## config.mk

```make
export PLATFORM = asap7
export DESIGN_NAME = multicycle_control
export DESIGN_NICKNAME = d
export VERILOG_FILES = /design/src/rtl/multicycle_control.sv
export SDC_FILE = /design/constraint.sdc
export NUM_CORES = 1
export LEC_CHECK = 0
export BUFFER_PORTS_ARGS = -buffer_cell BUFx4_ASAP7_75t_R
export CORE_MARGIN = 1.2
export CORE_UTILIZATION = 55
export CORNER = WC
export CTS_BUF_LIST = BUFx4_ASAP7_75t_R
export CTS_CLUSTER_DIAMETER = 8
export CTS_CLUSTER_SIZE = 20
export DETAILED_ROUTE_END_ITERATION = 10
export PLACE_DENSITY = 0.91
export SETUP_SLACK_MARGIN = 10.0
export SYNTH_ARGS = -nofsm -noshare
export SYNTH_HDL_FRONTEND = slang
export SYNTH_SLANG_ARGS = --single-unit
```

## constraint.sdc

```tcl
# times in ps, capacitances in fF
create_clock -name clk -period 1320 [get_ports clk]
set_clock_uncertainty 20 [all_clocks]
set_input_delay 66 -clock clk [delete_from_list [all_inputs] [get_ports clk]]
set_output_delay 66 -clock clk [all_outputs]
set_load 10 [all_outputs]
```

## src/rtl/multicycle_control.sv

```systemverilog
// multicycle_control
//   Moore sequencer for the shared multicycle MIPS datapath. The datapath has one
//   ALU, one unified memory and the IR/MDR/ALUOut registers. The sequencer covers
//   the base ISA plus brv, jmxor, nandi, blezal, jalpc and baln. It waits on
//   variable-latency memory through mem_ready and counts retired instructions.
// Ports
//   clk, rst_n            clock; asynchronous active-low reset
//   opcode, funct         IR fields (opcode valid from DECODE on)
//   mem_ready             memory access completes this cycle
//   zero                  ALU result == 0 (consumed by the datapath's beq AND gate)
//   lez, v_flag, n_flag   branch conditions resolved here for blezal/brv/baln
//   pc_write ... pc_source  datapath controls (see per-state decode below)
//   retire                one-cycle pulse when an instruction completes
//   retire_count          wrapping count of retired instructions
//   illegal               sticky undefined-instruction flag
//   state                 current state, for debug
module multicycle_control #(
  parameter int CNT_W = 16
) (
  input  logic             clk,
  input  logic             rst_n,
  input  logic [5:0]       opcode,
  input  logic [5:0]       funct,
  input  logic             mem_ready,
  input  logic             zero,
  input  logic             lez,
  input  logic             v_flag,
  input  logic             n_flag,
  output logic             pc_write,
  output logic             pc_write_cond,
  output logic             iord,
  output logic             mem_read,
  output logic             mem_write,
  output logic             ir_write,
  output logic             reg_write,
  output logic [1:0]       reg_dst,
  output logic [1:0]       mem_to_reg,
  output logic             alu_src_a,
  output logic [1:0]       alu_src_b,
  output logic [2:0]       alu_op,
  output logic [1:0]       pc_source,
  output logic             retire,
  output logic [CNT_W-1:0] retire_count,
  output logic             illegal,
  output logic [4:0]       state
);

  typedef enum logic [4:0] {
    S_FETCH    = 5'd0,  S_DECODE   = 5'd1,  S_MEM_ADDR = 5'd2,  S_MEM_RD   = 5'd3,
    S_MEM_WB   = 5'd4,  S_MEM_WR   = 5'd5,  S_R_EXEC   = 5'd6,  S_R_WB     = 5'd7,
    S_NANDI_EX = 5'd8,  S_NANDI_WB = 5'd9,  S_BEQ      = 5'd10, S_JUMP     = 5'd11,
    S_BRV      = 5'd12, S_JMX_ADDR = 5'd13, S_JMX_RD   = 5'd14, S_BLEZAL   = 5'd15,
    S_JALPC    = 5'd16, S_BALN     = 5'd17, S_TRAP     = 5'd18
  } state_t;

  state_t     state_q, state_d;
  logic       pcw_c, pcwc_c, iord_c, mrd_c, mwr_c, irw_c, rw_c, sa_c, ret_c;
  logic [1:0] rd_c, m2r_c, sb_c, ps_c;
  logic [2:0] aop_c;

  // zero only feeds the datapath's pc_write_cond gate; beq never branches on it here.
  logic unused_zero;
  assign unused_zero = zero;

  always_ff @(posedge clk or negedge rst_n) begin
    if (!rst_n) begin
      state_q      <= S_FETCH;
      retire_count <= '0;
      illegal      <= 1'b0;
    end else begin
      state_q <= state_d;
      if (ret_c)
        retire_count <= retire_count + CNT_W'(1);
      if (state_q == S_TRAP)
        illegal <= 1'b1;
    end
  end

  always_comb begin
    state_d = S_FETCH;
    pcw_c = 1'b0; pcwc_c = 1'b0; iord_c = 1'b0; mrd_c = 1'b0; mwr_c = 1'b0;
    irw_c = 1'b0; rw_c = 1'b0; sa_c = 1'b0; ret_c = 1'b0;
    rd_c = 2'b00; m2r_c = 2'b00; sb_c = 2'b00; ps_c = 2'b00; aop_c = 3'b000;
    case (state_q)
      S_FETCH: begin
        mrd_c = 1'b1;
        sb_c  = 2'b01;
        irw_c = mem_ready;
        pcw_c = mem_ready;
        state_d = mem_ready ? S_DECODE : S_FETCH;
      end
      S_DECODE: begin
        sb_c = 2'b11;  // branch target precomputed into ALUOut
        case (opcode)
          6'b100011, 6'b101011: state_d = S_MEM_ADDR;
          6'b000000: begin
            if (funct == 6'b010100)      state_d = S_BRV;
            else if (funct == 6'b100011) state_d = S_JMX_ADDR;
            else                         state_d = S_R_EXEC;
          end
          6'b000100: state_d = S_BEQ;
          6'b000010: state_d = S_JUMP;
          6'b010000: state_d = S_NANDI_EX;
          6'b100100: state_d = S_BLEZAL;
          6'b011111: state_d = S_JALPC;
          6'b011011: state_d = S_BALN;
          default:   state_d = S_TRAP;
        endcase
      end
      S_MEM_ADDR: begin
        sa_c = 1'b1; sb_c = 2'b10;
        state_d = (opcode == 6'b100011) ? S_MEM_RD : S_MEM_WR;
      end
      S_MEM_RD: begin
        iord_c = 1'b1; mrd_c = 1'b1;
        state_d = mem_ready ? S_MEM_WB : S_MEM_RD;
      end
      S_MEM_WB: begin
        rw_c = 1'b1; m2r_c = 2'b01; ret_c = 1'b1;
      end
      S_MEM_WR: begin
        iord_c = 1'b1; mwr_c = 1'b1; ret_c = mem_ready;
        state_d = mem_ready ? S_FETCH : S_MEM_WR;
      end
      S_R_EXEC: begin
        sa_c = 1'b1; aop_c = 3'b100; state_d = S_R_WB;
      end
      S_R_WB: begin
        rw_c = 1'b1; rd_c = 2'b01; ret_c = 1'b1;
      end
      S_NANDI_EX: begin
        sa_c = 1'b1; sb_c = 2'b10; aop_c = 3'b011; state_d = S_NANDI_WB;
      end
      S_NANDI_WB: begin
        rw_c = 1'b1; ret_c = 1'b1;
      end
      S_BEQ: begin
        // The datapath ANDs pc_write_cond with zero, so the not-taken case still retires.
        sa_c = 1'b1; aop_c = 3'b001; pcwc_c = 1'b1; ps_c = 2'b01; ret_c = 1'b1;
      end
      S_JUMP: begin
        pcw_c = 1'b1; ps_c = 2'b10; ret_c = 1'b1;
      end
      S_BRV: begin
        // pc_source 11 with iord=0 selects rs.
        sa_c = 1'b1; ps_c = 2'b11; pcw_c = v_flag; ret_c = 1'b1;
      end
      S_BLEZAL, S_BALN: begin
        // Link and branch share the same condition; muxes stay steered when not taken.
        sa_c = 1'b1; rd_c = 2'b10; m2r_c = 2'b10; ps_c = 2'b01; ret_c = 1'b1;
        pcw_c = (state_q == S_BLEZAL) ? lez : n_flag;
        rw_c  = (state_q == S_BLEZAL) ? lez : n_flag;
      end
      S_JALPC: begin
        sa_c = 1'b1; rw_c = 1'b1; m2r_c = 2'b10; pcw_c = 1'b1; ps_c = 2'b11; ret_c = 1'b1;
      end
      S_JMX_ADDR: begin
        sa_c = 1'b1; aop_c = 3'b110; state_d = S_JMX_RD;
      end
      S_JMX_RD: begin
        // pc_source 11 with iord=1 selects MDR; PC and $31 update only once data returns.
        iord_c = 1'b1; mrd_c = 1'b1; ps_c = 2'b11; rd_c = 2'b10; m2r_c = 2'b10;
        pcw_c = mem_ready; rw_c = mem_ready; ret_c = mem_ready;
        state_d = mem_ready ? S_FETCH : S_JMX_RD;
      end
      S_TRAP:  state_d = S_FETCH;
      default: state_d = S_FETCH;
    endcase
  end

  // Every control is held low while reset is asserted, even though FETCH would request memory.
  always_comb begin
    pc_write      = rst_n & pcw_c;
    pc_write_cond = rst_n & pcwc_c;
    iord          = rst_n & iord_c;
    mem_read      = rst_n & mrd_c;
    mem_write     = rst_n & mwr_c;
    ir_write      = rst_n & irw_c;
    reg_write     = rst_n & rw_c;
    reg_dst       = rst_n ? rd_c  : 2'b00;
    mem_to_reg    = rst_n ? m2r_c : 2'b00;
    alu_src_a     = rst_n & sa_c;
    alu_src_b     = rst_n ? sb_c  : 2'b00;
    alu_op        = rst_n ? aop_c : 3'b000;
    pc_source     = rst_n ? ps_c  : 2'b00;
    retire        = rst_n & ret_c;
  end

  assign state = state_q;

endmodule

```

==> results of run 1 <==
==> synthesized netlist by cell type (3+ instances only) <==
master       number  share of area, %
OR5x1             4               1.6
OA211x2           5               2.0
NAND2x1           3              0.92
OA21x2            9               3.2
DFFASRHQNx1      22                29
OR3x1            12               3.7
OR2x2             3              0.92
BUFx2            13               3.3
AND2x2           13               4.0
XNOR2x1           6               3.7
AO22x1            5               2.3
OR4x1            12               4.3
AND5x1            3               1.2
NOR2x1           11               3.4
XNOR2x2           9               5.0
INVx1            31               4.7
AND4x1            9               3.2
AO32x1            5               2.0
OAI21x1           6               2.4
AND3x1           22               6.7
AO21x1           19               5.8
==> sequential cells by signal, indices dropped and copies added (netlist names) <==
signal        cells
illegal           1
state             5
retire_count     16
==> path summary, 6_finish.rpt <==
kind                                     start                      endpoint  slack [ps]  cells after the start
max                         state[3]$_DFF_PN0_                     reg_write         636                      6
min                                      rst_n   retire_count[9]$_DFFE_PN0P_           6                      2
max reg2reg                 state[2]$_DFF_PN0_  retire_count[13]$_DFFE_PN0P_         742                      7
min reg2reg                illegal$_DFFE_PN0P_           illegal$_DFFE_PN0P_          79                      2
max in group asynchronous                rst_n   retire_count[1]$_DFFE_PN0P_        1237                      2
min in group clk                     opcode[3]            state[1]$_DFF_PN0_          49                      4
==> metal layers <==
layer	track usage, %	vias up	wire length (um)
M2	17.9	1233	184
M5	3.16	2	28
M1	-	943	-
M7	0	-	0
M4	2.13	38	79
M3	16.1	203	299
M6	0	0	0
==> through the flow <==
step	area [um2]	worst slack (ps)	total power, mW	utilization [%]	hold WS, ps
after global routing	36.3	613	0.173	72.6	6.12
final	36.3	636	0.168	72.6	5.65
after detailed placement	35.9	730	0.160	71.7	76.3
after floorplan	29.6	787	0.137	-	17.8
after global placement	35.9	731	0.158	71.7	76.1
after CTS	36.3	640	0.168	72.6	6.85
==> worst max-delay path, delay by kind of cell (launching register included) <==
family / cells / cell delay (ps)
buffers and inverters: 2 / 148
AO/OA/AOI/OAI: 3 / 124
flip-flops: 1 / 172
AND/OR/NAND/NOR: 1 / 72
==> power by group through the flow <==
stage | Clock (mW) | Sequential (mW) | Combinational (mW)
after floorplan | 0 | 0.0329 | 0.104
after global placement | 0 | 0.0371 | 0.121
after detailed placement | 0 | 0.0373 | 0.122
after CTS | 0.00837 | 0.0368 | 0.123
after global routing | 0.00884 | 0.0378 | 0.126
final | 0.00823 | 0.0370 | 0.123
==> area by class of cell <==
class | instances | area (um2) | share of cell area [%]
clock inverters | 1 | 0.0729 | 0.201
tie cells | 22 | 0.962 | 2.65
flip-flops and latches | 22 | 8.34 | 22.9
inverters | 34 | 1.66 | 4.57
clock buffers | 3 | 0.306 | 0.842
well taps | 52 | 1.52 | 4.17
repair buffers | 62 | 6.24 | 17.2
multi-input cells | 163 | 17.2 | 47.5
==> cells by family (layout without fill, tap and decap cells) <==
| family | count (synthesis) | count (layout) | share of synthesized area [%] |
|---|---|---|---|
| AOI/OAI and AO/OA | 54 | 54 | 20.6 |
| xor gates and xnor gates | 16 | 16 | 9.26 |
| buffers and inverters | 49 | 100 | 10.5 |
| DFF | 22 | 22 | 29.1 |
| other | 1 | 22 | 0.153 |
| and+or+nand+nor | 93 | 93 | 30.4 |
==> summary.txt, run 1 <==
Setup path
  – CP Data Arrival Time: 598 ps
  – Crit Path Max Fanout: 17
  – CP startpoint kind: flop
  – Critical Path Slowest Stage Cell: DFFASRHQNx1
  – Critical path capture point type: output port
  – Critical path class: reg2out
  – Req. time, crit path: 1234 ps
  – CP peak stage delay: 172 ps
  – Worst-path cell chain: INVx1 -> AND2x2 -> AO32x1 -> AO21x1 -> OA21x2 -> BUFx4

Logic synthesis
  – Flops & latches, synth: 22
  – Ys async rst share: 100%
  – Synth Flop Type: DFFASRHQNx1
  – Syn Inst Count: 235
  – Count of unique library cells instantiated by Yosys: 33
  – Syn avg cell area: 0.122 um2
  – Sequential cell area fraction in the yosys report: 29.1%
  – Post-Syn Area: 28.7 um2
  – Synthesis warning total: 1

Floorplan
  – FP Rows: 26
  – DIE AREA: 92.5 um2
  – Core area: 50.0 um2
  – IO Count: 61
  – Initial core utilization: 57.3%
  – Die H: 9.62 um
  – Die Wd: 9.62 um

Timing
  – Setup TNS: 0 ps
  – Fmax: 1460 MHz
  – Rel. slew slack: 38.1%
  – Unrepaired setup endpoints after global routing: no
  – Max-slew violation count: 0
  – Fin crit period: 684 ps
  – Slew @ Worst Pin: 198 ps
  – Fin crit share: 51.8%
  – Final setup viols: 0
  – Final Hold Fails: 0

Clock tree
  – Hold_buf cts: 1
  – Post-CTS Resized: 0
  – Clk buf depth: 2
  – H-tree levels: 1
  – Setup Fix Bufs, Post-CTS: 0
  – Clock Latency Late Sink: 77 ps
  – Clock transition at path regs: 37 ps
  – Clock tree sinks: 22
  – CTS Buf Count: 3
  – Root Driver: BUFx4
  – CTS tree: built

Finish
  – ANT cells: 0
  – Final nets: 327
  – Fillers: 263
  – Share of post-route cells with drive strength above 1: 36.2%
  – Most frequent cells in the layout: BUFx4 (62), INVx1 (31), AND3x1 (22), DFFASRHQNx1 (22), TIEHIx1 (22)
  – P&R area growth vs syn: 26.9%
  – Commonest non-fill, non-tap cell in the layout: BUFx4
  – Final std cells w/o fill: 359

Power and ir drop
  – Sw power: 0.0886 mW
  – Pwr Density: 4620 nW/um2
  – Internal power: 0.0788 mW
  – Combinational fraction of design power: 73.1%
  – Max rail drop VDD: 0.000900 V
  – Sw Ratio: 52.8%
  – Static Leak: 463 nW
  – Clock Power Share: 4.9%
  – Flop pwr share: 22.0%

Route
  – Post-DRT Antenna Nets: 0
  – Vias: 2419
  – DRC: 0
  – First-pass DRT Iterations: 3
  – WL/cell: 1.65 um
  – Initial DRC count: 61
  – DRT Wirelength: 592 um
  – Post-DR vias/cell: 6.74

GRT
  – Global-route wire length before repair: 987 um
  – Largest net degree at the start of global routing: 39
  – Grt total ovfl: 0
  – Vias in the first global route: 2257
  – Total Routing Usage GR: 8.08%

Hold path
  – HP Class: in2async

Placement
  – Routability Congestion: 0.563
  – Dpl cells: 354
  – Port buffer count: 59
  – Hpwl dp: 464 um

Job
  – Max Cap Viol: 0

Run status
  – Outcome: finished, final reports clean
(Power assumes the default switching activity.)
==> inputs of run 2 (changes only) <==
- clock period: 1320 -> 715 ps (I/O delays scaled with it)
==> run 2 against run 1 <==
- via count is 3.1% higher
- non-clock buffer count increased by 3
- worst setup slack worse by 570 ps
- count of clock-buffer cells in the layout unchanged
- sequential cell count stayed put
- global-route usage grew 0.063 points
- sequential share of layout area down 0.15 points
- first-iteration DRC count fell by 46%
- clock power up 82%
- sequential power up 92%
- critical path type unchanged
==> summary.txt, run 2 (same netlist as run 1, synthesis figures left out) <==
Finish
  – Area of the multi-input gates: 17.2 um2
  – Register area: 8.34 um2
  – Final nets: 330
  – Share of post-route cells with drive strength above 1: 36.8%
  – Utilization after layout: 73.1%
  – Most flop-heavy register: retire_count
  – ANT cells: 0
  – Most frequent cells in the layout: BUFx4 (62), INVx1 (31), AND3x1 (22), DFFASRHQNx1 (22), TIEHIx1 (22)
  – Commonest non-fill, non-tap cell in the layout: BUFx4
  – Max FFs per register: 16
  – P&R area growth vs syn: 27.7%
  – Fillers: 262

Route
  – Vias: 2495
  – Initial DRC count: 33
  – Post-DR vias/cell: 6.89
  – DRT Wirelength: 588 um
  – WL/cell: 1.62 um
  – Post-DRT Antenna Nets: 0
  – DRC: 0
  – First-pass DRT Iterations: 2

Floorplan
  – Die H: 9.62 um
  – Initial core utilization: 57.3%
  – Die Wd: 9.62 um
  – DIE AREA: 92.5 um2
  – Core area: 50.0 um2
  – IO Count: 61
  – FP Rows: 26

Setup path
  – CP startpoint kind: flop
  – CP Data Arrival Time: 589 ps
  – Critical path capture point type: output port
  – Crit Path Max Fanout: 10
  – Req. time, crit path: 659 ps
  – Critical path class: reg2out

Timing
  – Fin Hold WS: 18.8 ps
  – Fmax: 1550 MHz
  – Unrepaired setup endpoints after global routing: no
  – Final Hold Fails: 0
  – Final WS setup: 70.2 ps
  – Final setup viols: 0
  – Slew @ Worst Pin: 217 ps
  – Fin crit share: 90.2%
  – Max-slew violation count: 0
  – Rel. slew slack: 32.1%
  – Setup TNS: 0 ps
  – Fin crit period: 645 ps

GRT
  – Vias in the first global route: 2233
  – Grt total ovfl: 0
  – M3 usage: 16.2%
  – M4 usage: 2.18%
  – Largest net degree at the start of global routing: 23
  – GRT busiest layer: M2
  – Total Routing Usage GR: 8.14%
  – M2 Use GR: 18.3%
  – Global-route wire length before repair: 996 um

Clock tree
  – Clock transition at path regs: 34 ps
  – Clock tree sinks: 22
  – Clk buf depth: 2
  – Setup Fix Bufs, Post-CTS: 0
  – Clock Latency Late Sink: 75 ps
  – H-tree levels: 1
  – Root Driver: BUFx4
  – CTS tree: built
  – CTS Buf Count: 3

Power and ir drop
  – Pwr Density: 8450 nW/um2
  – Max rail drop VDD: 0.00167 V
  – Overall power: 0.309 mW
  – Static Leak: 467 nW

Placement
  – Port buffer count: 59
  – Routability Congestion: 0.565
  – Post-place setup slack: 145 ps
  – Hpwl dp: 465 um

Run status
  – Outcome: finished, final reports clean

Hold path
  – HP Class: in2reg

Job
  – Max Cap Viol: 0
run 2: changes by cell type in the layout (fill, tap and decap cells not counted), sizes merged:
cell,delta
BUF,+3
run 2: layer usage:
metal  routed length, um  vias up
M3                   291      206
M6                     0        0
M1                     -      952
M2                   197     1298
M5                    26        0
M7                     0        -
M4                    72       39
run 2: power breakdown:
part,internal [mW],switching (mW)
clock,0.00641,0.00855
combinational,0.0901,0.133
sequential,0.0498,0.0212
run 2: per-stage QoR:
step,cells,area [um2]
final,362,36.6
after global routing,362,36.6
after CTS,362,36.6
after detailed placement,356,36.1
after global placement,356,36.1
after floorplan,256,29.6
run 2: worst max-delay path, cell delays in order (launching register included):
cell	delay (ps)
DFFASRHQNx1	180
BUFx3	78
XNOR2x2	66
AO32x1	50
AO32x1	46
OA21x2	37
BUFx4	54
run 2: area by class of cell:
class / count / share of cell area, %
Timing Repair Buffer: 65 / 17.7
Clock buffer: 3 / 0.837
Sequential cell: 22 / 22.8
Tie cell: 22 / 2.63
Tap cell: 52 / 4.15
Inverter: 34 / 4.54
Multi-Input combinational cell: 163 / 47.2
Clock inverter: 1 / 0.199
run 2: worst paths after layout:
path | from | endpoint | slack, ps | cells past startpoint
setup / recovery | state[1]$_DFF_PN0_ | reg_write | 70 | 6
max in group asynchronous | rst_n | state[2]$_DFF_PN0_ | 596 | 3
hold / removal | opcode[3] | state[1]$_DFF_PN0_ | 19 | 4
hold reg to reg | illegal$_DFFE_PN0P_ | illegal$_DFFE_PN0P_ | 79 | 2
min in group asynchronous | rst_n | retire_count[9]$_DFFE_PN0P_ | 34 | 3
setup reg to reg | state[1]$_DFF_PN0_ | retire_count[13]$_DFFE_PN0P_ | 139 | 6
run 2: repair_timing:
action	in CTS	in global routing
hold endpoints to repair	22	0
hold buffers	2	0
gates resized for setup	0	0
==> inputs of run 3 (changes only) <==
- GPL_TIMING_DRIVEN: unset -> 0
- clock period: 715 -> 800 ps (I/O delays scaled with it)
==> run 3 against run 2 <==
- count of clock-buffer cells in the layout unchanged
- combinational power decreased by 3%
- global-route usage up 0.37 points
- non-clock buffer count increased by 11
- critical endpoint unchanged
==> summary.txt, run 3 (same netlist as run 1, synthesis figures left out) <==
Setup path
  – CP startpoint kind: flop
  – CP peak stage delay: 119 ps
  – CP Data Arrival Time: 523 ps
  – CP most frequent cell: AO32x1
  – Worst-path cell chain: BUFx2 -> XNOR2x2 -> AO32x1 -> AO32x1 -> OA21x2 -> BUFx4
  – RR Startpoint: state[1]$_DFF_PN0_
  – Critical Path Slowest Stage Cell: DFFASRHQNx1
  – CP Buf/Inv Count: 2
  – Critical path class: reg2out
  – Critical path capture point type: output port
  – Crit Path Max Fanout: 10
  – CP top delay family: compound AO/OA/AOI/OAI gates
  – Crit. Startpoint: state[0]$_DFF_PN0_
  – Req. time, crit path: 740 ps

GRT
  – Grt total ovfl: 0
  – Vias in the first global route: 2320
  – Largest net degree at the start of global routing: 23
  – Total Routing Usage GR: 8.50%
  – Global-route wire length before repair: 1.03 mm

Clock tree
  – Setup Fix Bufs, Post-CTS: 0
  – CTS Buf Count: 3
  – Post-CTS Resized: 0
  – Clock tree sinks: 22
  – Clock Latency Late Sink: 75 ps
  – Hold_buf cts: 2
  – CTS tree: built
  – Clock transition at path regs: 34 ps
  – H-tree levels: 1
  – Root Driver: BUFx4
  – Clk buf depth: 2

Power and ir drop
  – Static Leak: 487 nW
  – Combinational fraction of design power: 76.0%
  – Pwr Density: 7580 nW/um2
  – Sw power: 0.149 mW
  – Clock Power Share: 4.6%
  – Overall power: 0.285 mW
  – Sw Ratio: 52.2%
  – Flop pwr share: 19.4%
  – Internal power: 0.136 mW
  – Max rail drop VDD: 0.00191 V

Placement
  – Placement Cell Area: 37.1 um2
  – Routability Congestion: 0.570
  – Port buffer count: 59
  – Hpwl dp: 489 um
  – Dpl cells: 367

Floorplan
  – DIE AREA: 92.5 um2
  – Core area: 50.0 um2
  – IO Count: 61
  – Initial core utilization: 57.3%
  – Die Wd: 9.62 um
  – FP Rows: 26
  – Die H: 9.62 um

Route
  – Initial DRC count: 24
  – First-pass DRT Iterations: 4
  – DRT Wirelength: 634 um
  – Post-DR vias/cell: 6.78
  – WL/cell: 1.70 um
  – Vias: 2530
  – Post-DRT Antenna Nets: 0
  – DRC: 0

Finish
  – P&R area growth vs syn: 31.3%
  – Final std cells w/o fill: 373
  – Share of post-route cells with drive strength above 1: 38.9%
  – Final nets: 341
  – Most frequent cells in the layout: BUFx4 (62), INVx1 (31), AND3x1 (22), DFFASRHQNx1 (22), TIEHIx1 (22)
  – Commonest non-fill, non-tap cell in the layout: BUFx4
  – Post-Layout Inst Area: 37.6 um2
  – Most flop-heavy register: retire_count
  – Utilization after layout: 75.2%
  – Fillers: 278
  – Max FFs per register: 16
  – Area of the multi-input gates: 17.2 um2
  – ANT cells: 0
  – Register area: 8.34 um2

Hold path
  – Hold Crit Start: opcode[3]
  – HP Class: in2reg

Timing
  – Setup TNS: 0 ps
  – Max-slew violation count: 0
  – Slew @ Worst Pin: 142 ps
  – Fin crit share: 72.9%
  – Final Hold Fails: 0
  – Unrepaired setup endpoints after global routing: no
  – Rel. slew slack: 55.7%
  – Fmax: 1720 MHz
  – Fin crit period: 583 ps
  – Final setup viols: 0

Job
  – Max Cap Viol: 0

Run status
  – Outcome: finished, final reports clean
-- run 3: cell count changes in the layout (fill, tap and decap cells not counted), sizes merged --
cell | previous run | this run
BUF | 68 | 79
-- run 3: stage by stage --
| step | worst slack, ps | hold slack [ps] |
|---|---|---|
| 2_1_floorplan | 293 | -8.25 |
| 3_3_place_gp | 307 | 44.8 |
| 3_5_place_dp | 306 | 44.3 |
| 4_1_cts | 219 | 22.6 |
| 5_1_grt | 204 | 24.7 |
| 6_report | 217 | 22.9 |
-- run 3: worst paths after layout --
| check | cells after the start | slack, ps | end |
|---|---|---|---|
| hold reg to reg | 2 | 80 | illegal$_DFFE_PN0P_ |
| setup reg to reg | 8 | 306 | retire_count[14]$_DFFE_PN0P_ |
| setup / recovery | 6 | 217 | reg_write |
| hold / removal | 4 | 23 | state[1]$_DFF_PN0_ |
| max in group asynchronous | 3 | 692 | state[0]$_DFF_PN0_ |
| min in group asynchronous | 3 | 28 | retire_count[13]$_DFFE_PN0P_ |
-- run 3: cell type report --
type                    instances  share of cell area [%]
well taps                      52                    4.03
repair buffers                 61                    16.4
clock inverters                 1                   0.194
inverters                      34                    4.42
multi-input cells             163                    45.8
plain buffers                  15                    3.60
clock buffers                   3                   0.814
flip-flops and latches         22                    22.2
tie cells                      22                    2.56
-- run 3: layer usage --
layer | track usage, % | wire (um)
M7 | 0 | 0
M6 | 0 | 0
M5 | 3.26 | 31
M4 | 2.54 | 85
M3 | 17.5 | 315
M2 | 18.0 | 201
-- run 3: power groups by stage --
stage                     Clock (mW)  Combinational (mW)  Sequential, mW
after floorplan                    0               0.172          0.0542
after global placement             0               0.213          0.0555
after detailed placement           0               0.215          0.0558
after CTS                     0.0135               0.215          0.0550
after global routing          0.0142               0.223          0.0561
final                         0.0132               0.217          0.0553
-- run 3: worst reg2reg max path, stage by stage, from the launching register on --
cell and delay (ps):
DFFASRHQNx1 108, BUFx12f 43, AND2x4 39, OR3x1 46, OA21x2 28, OA21x2 53, BUFx6f 43, OR4x1 65
XNOR2x1 21
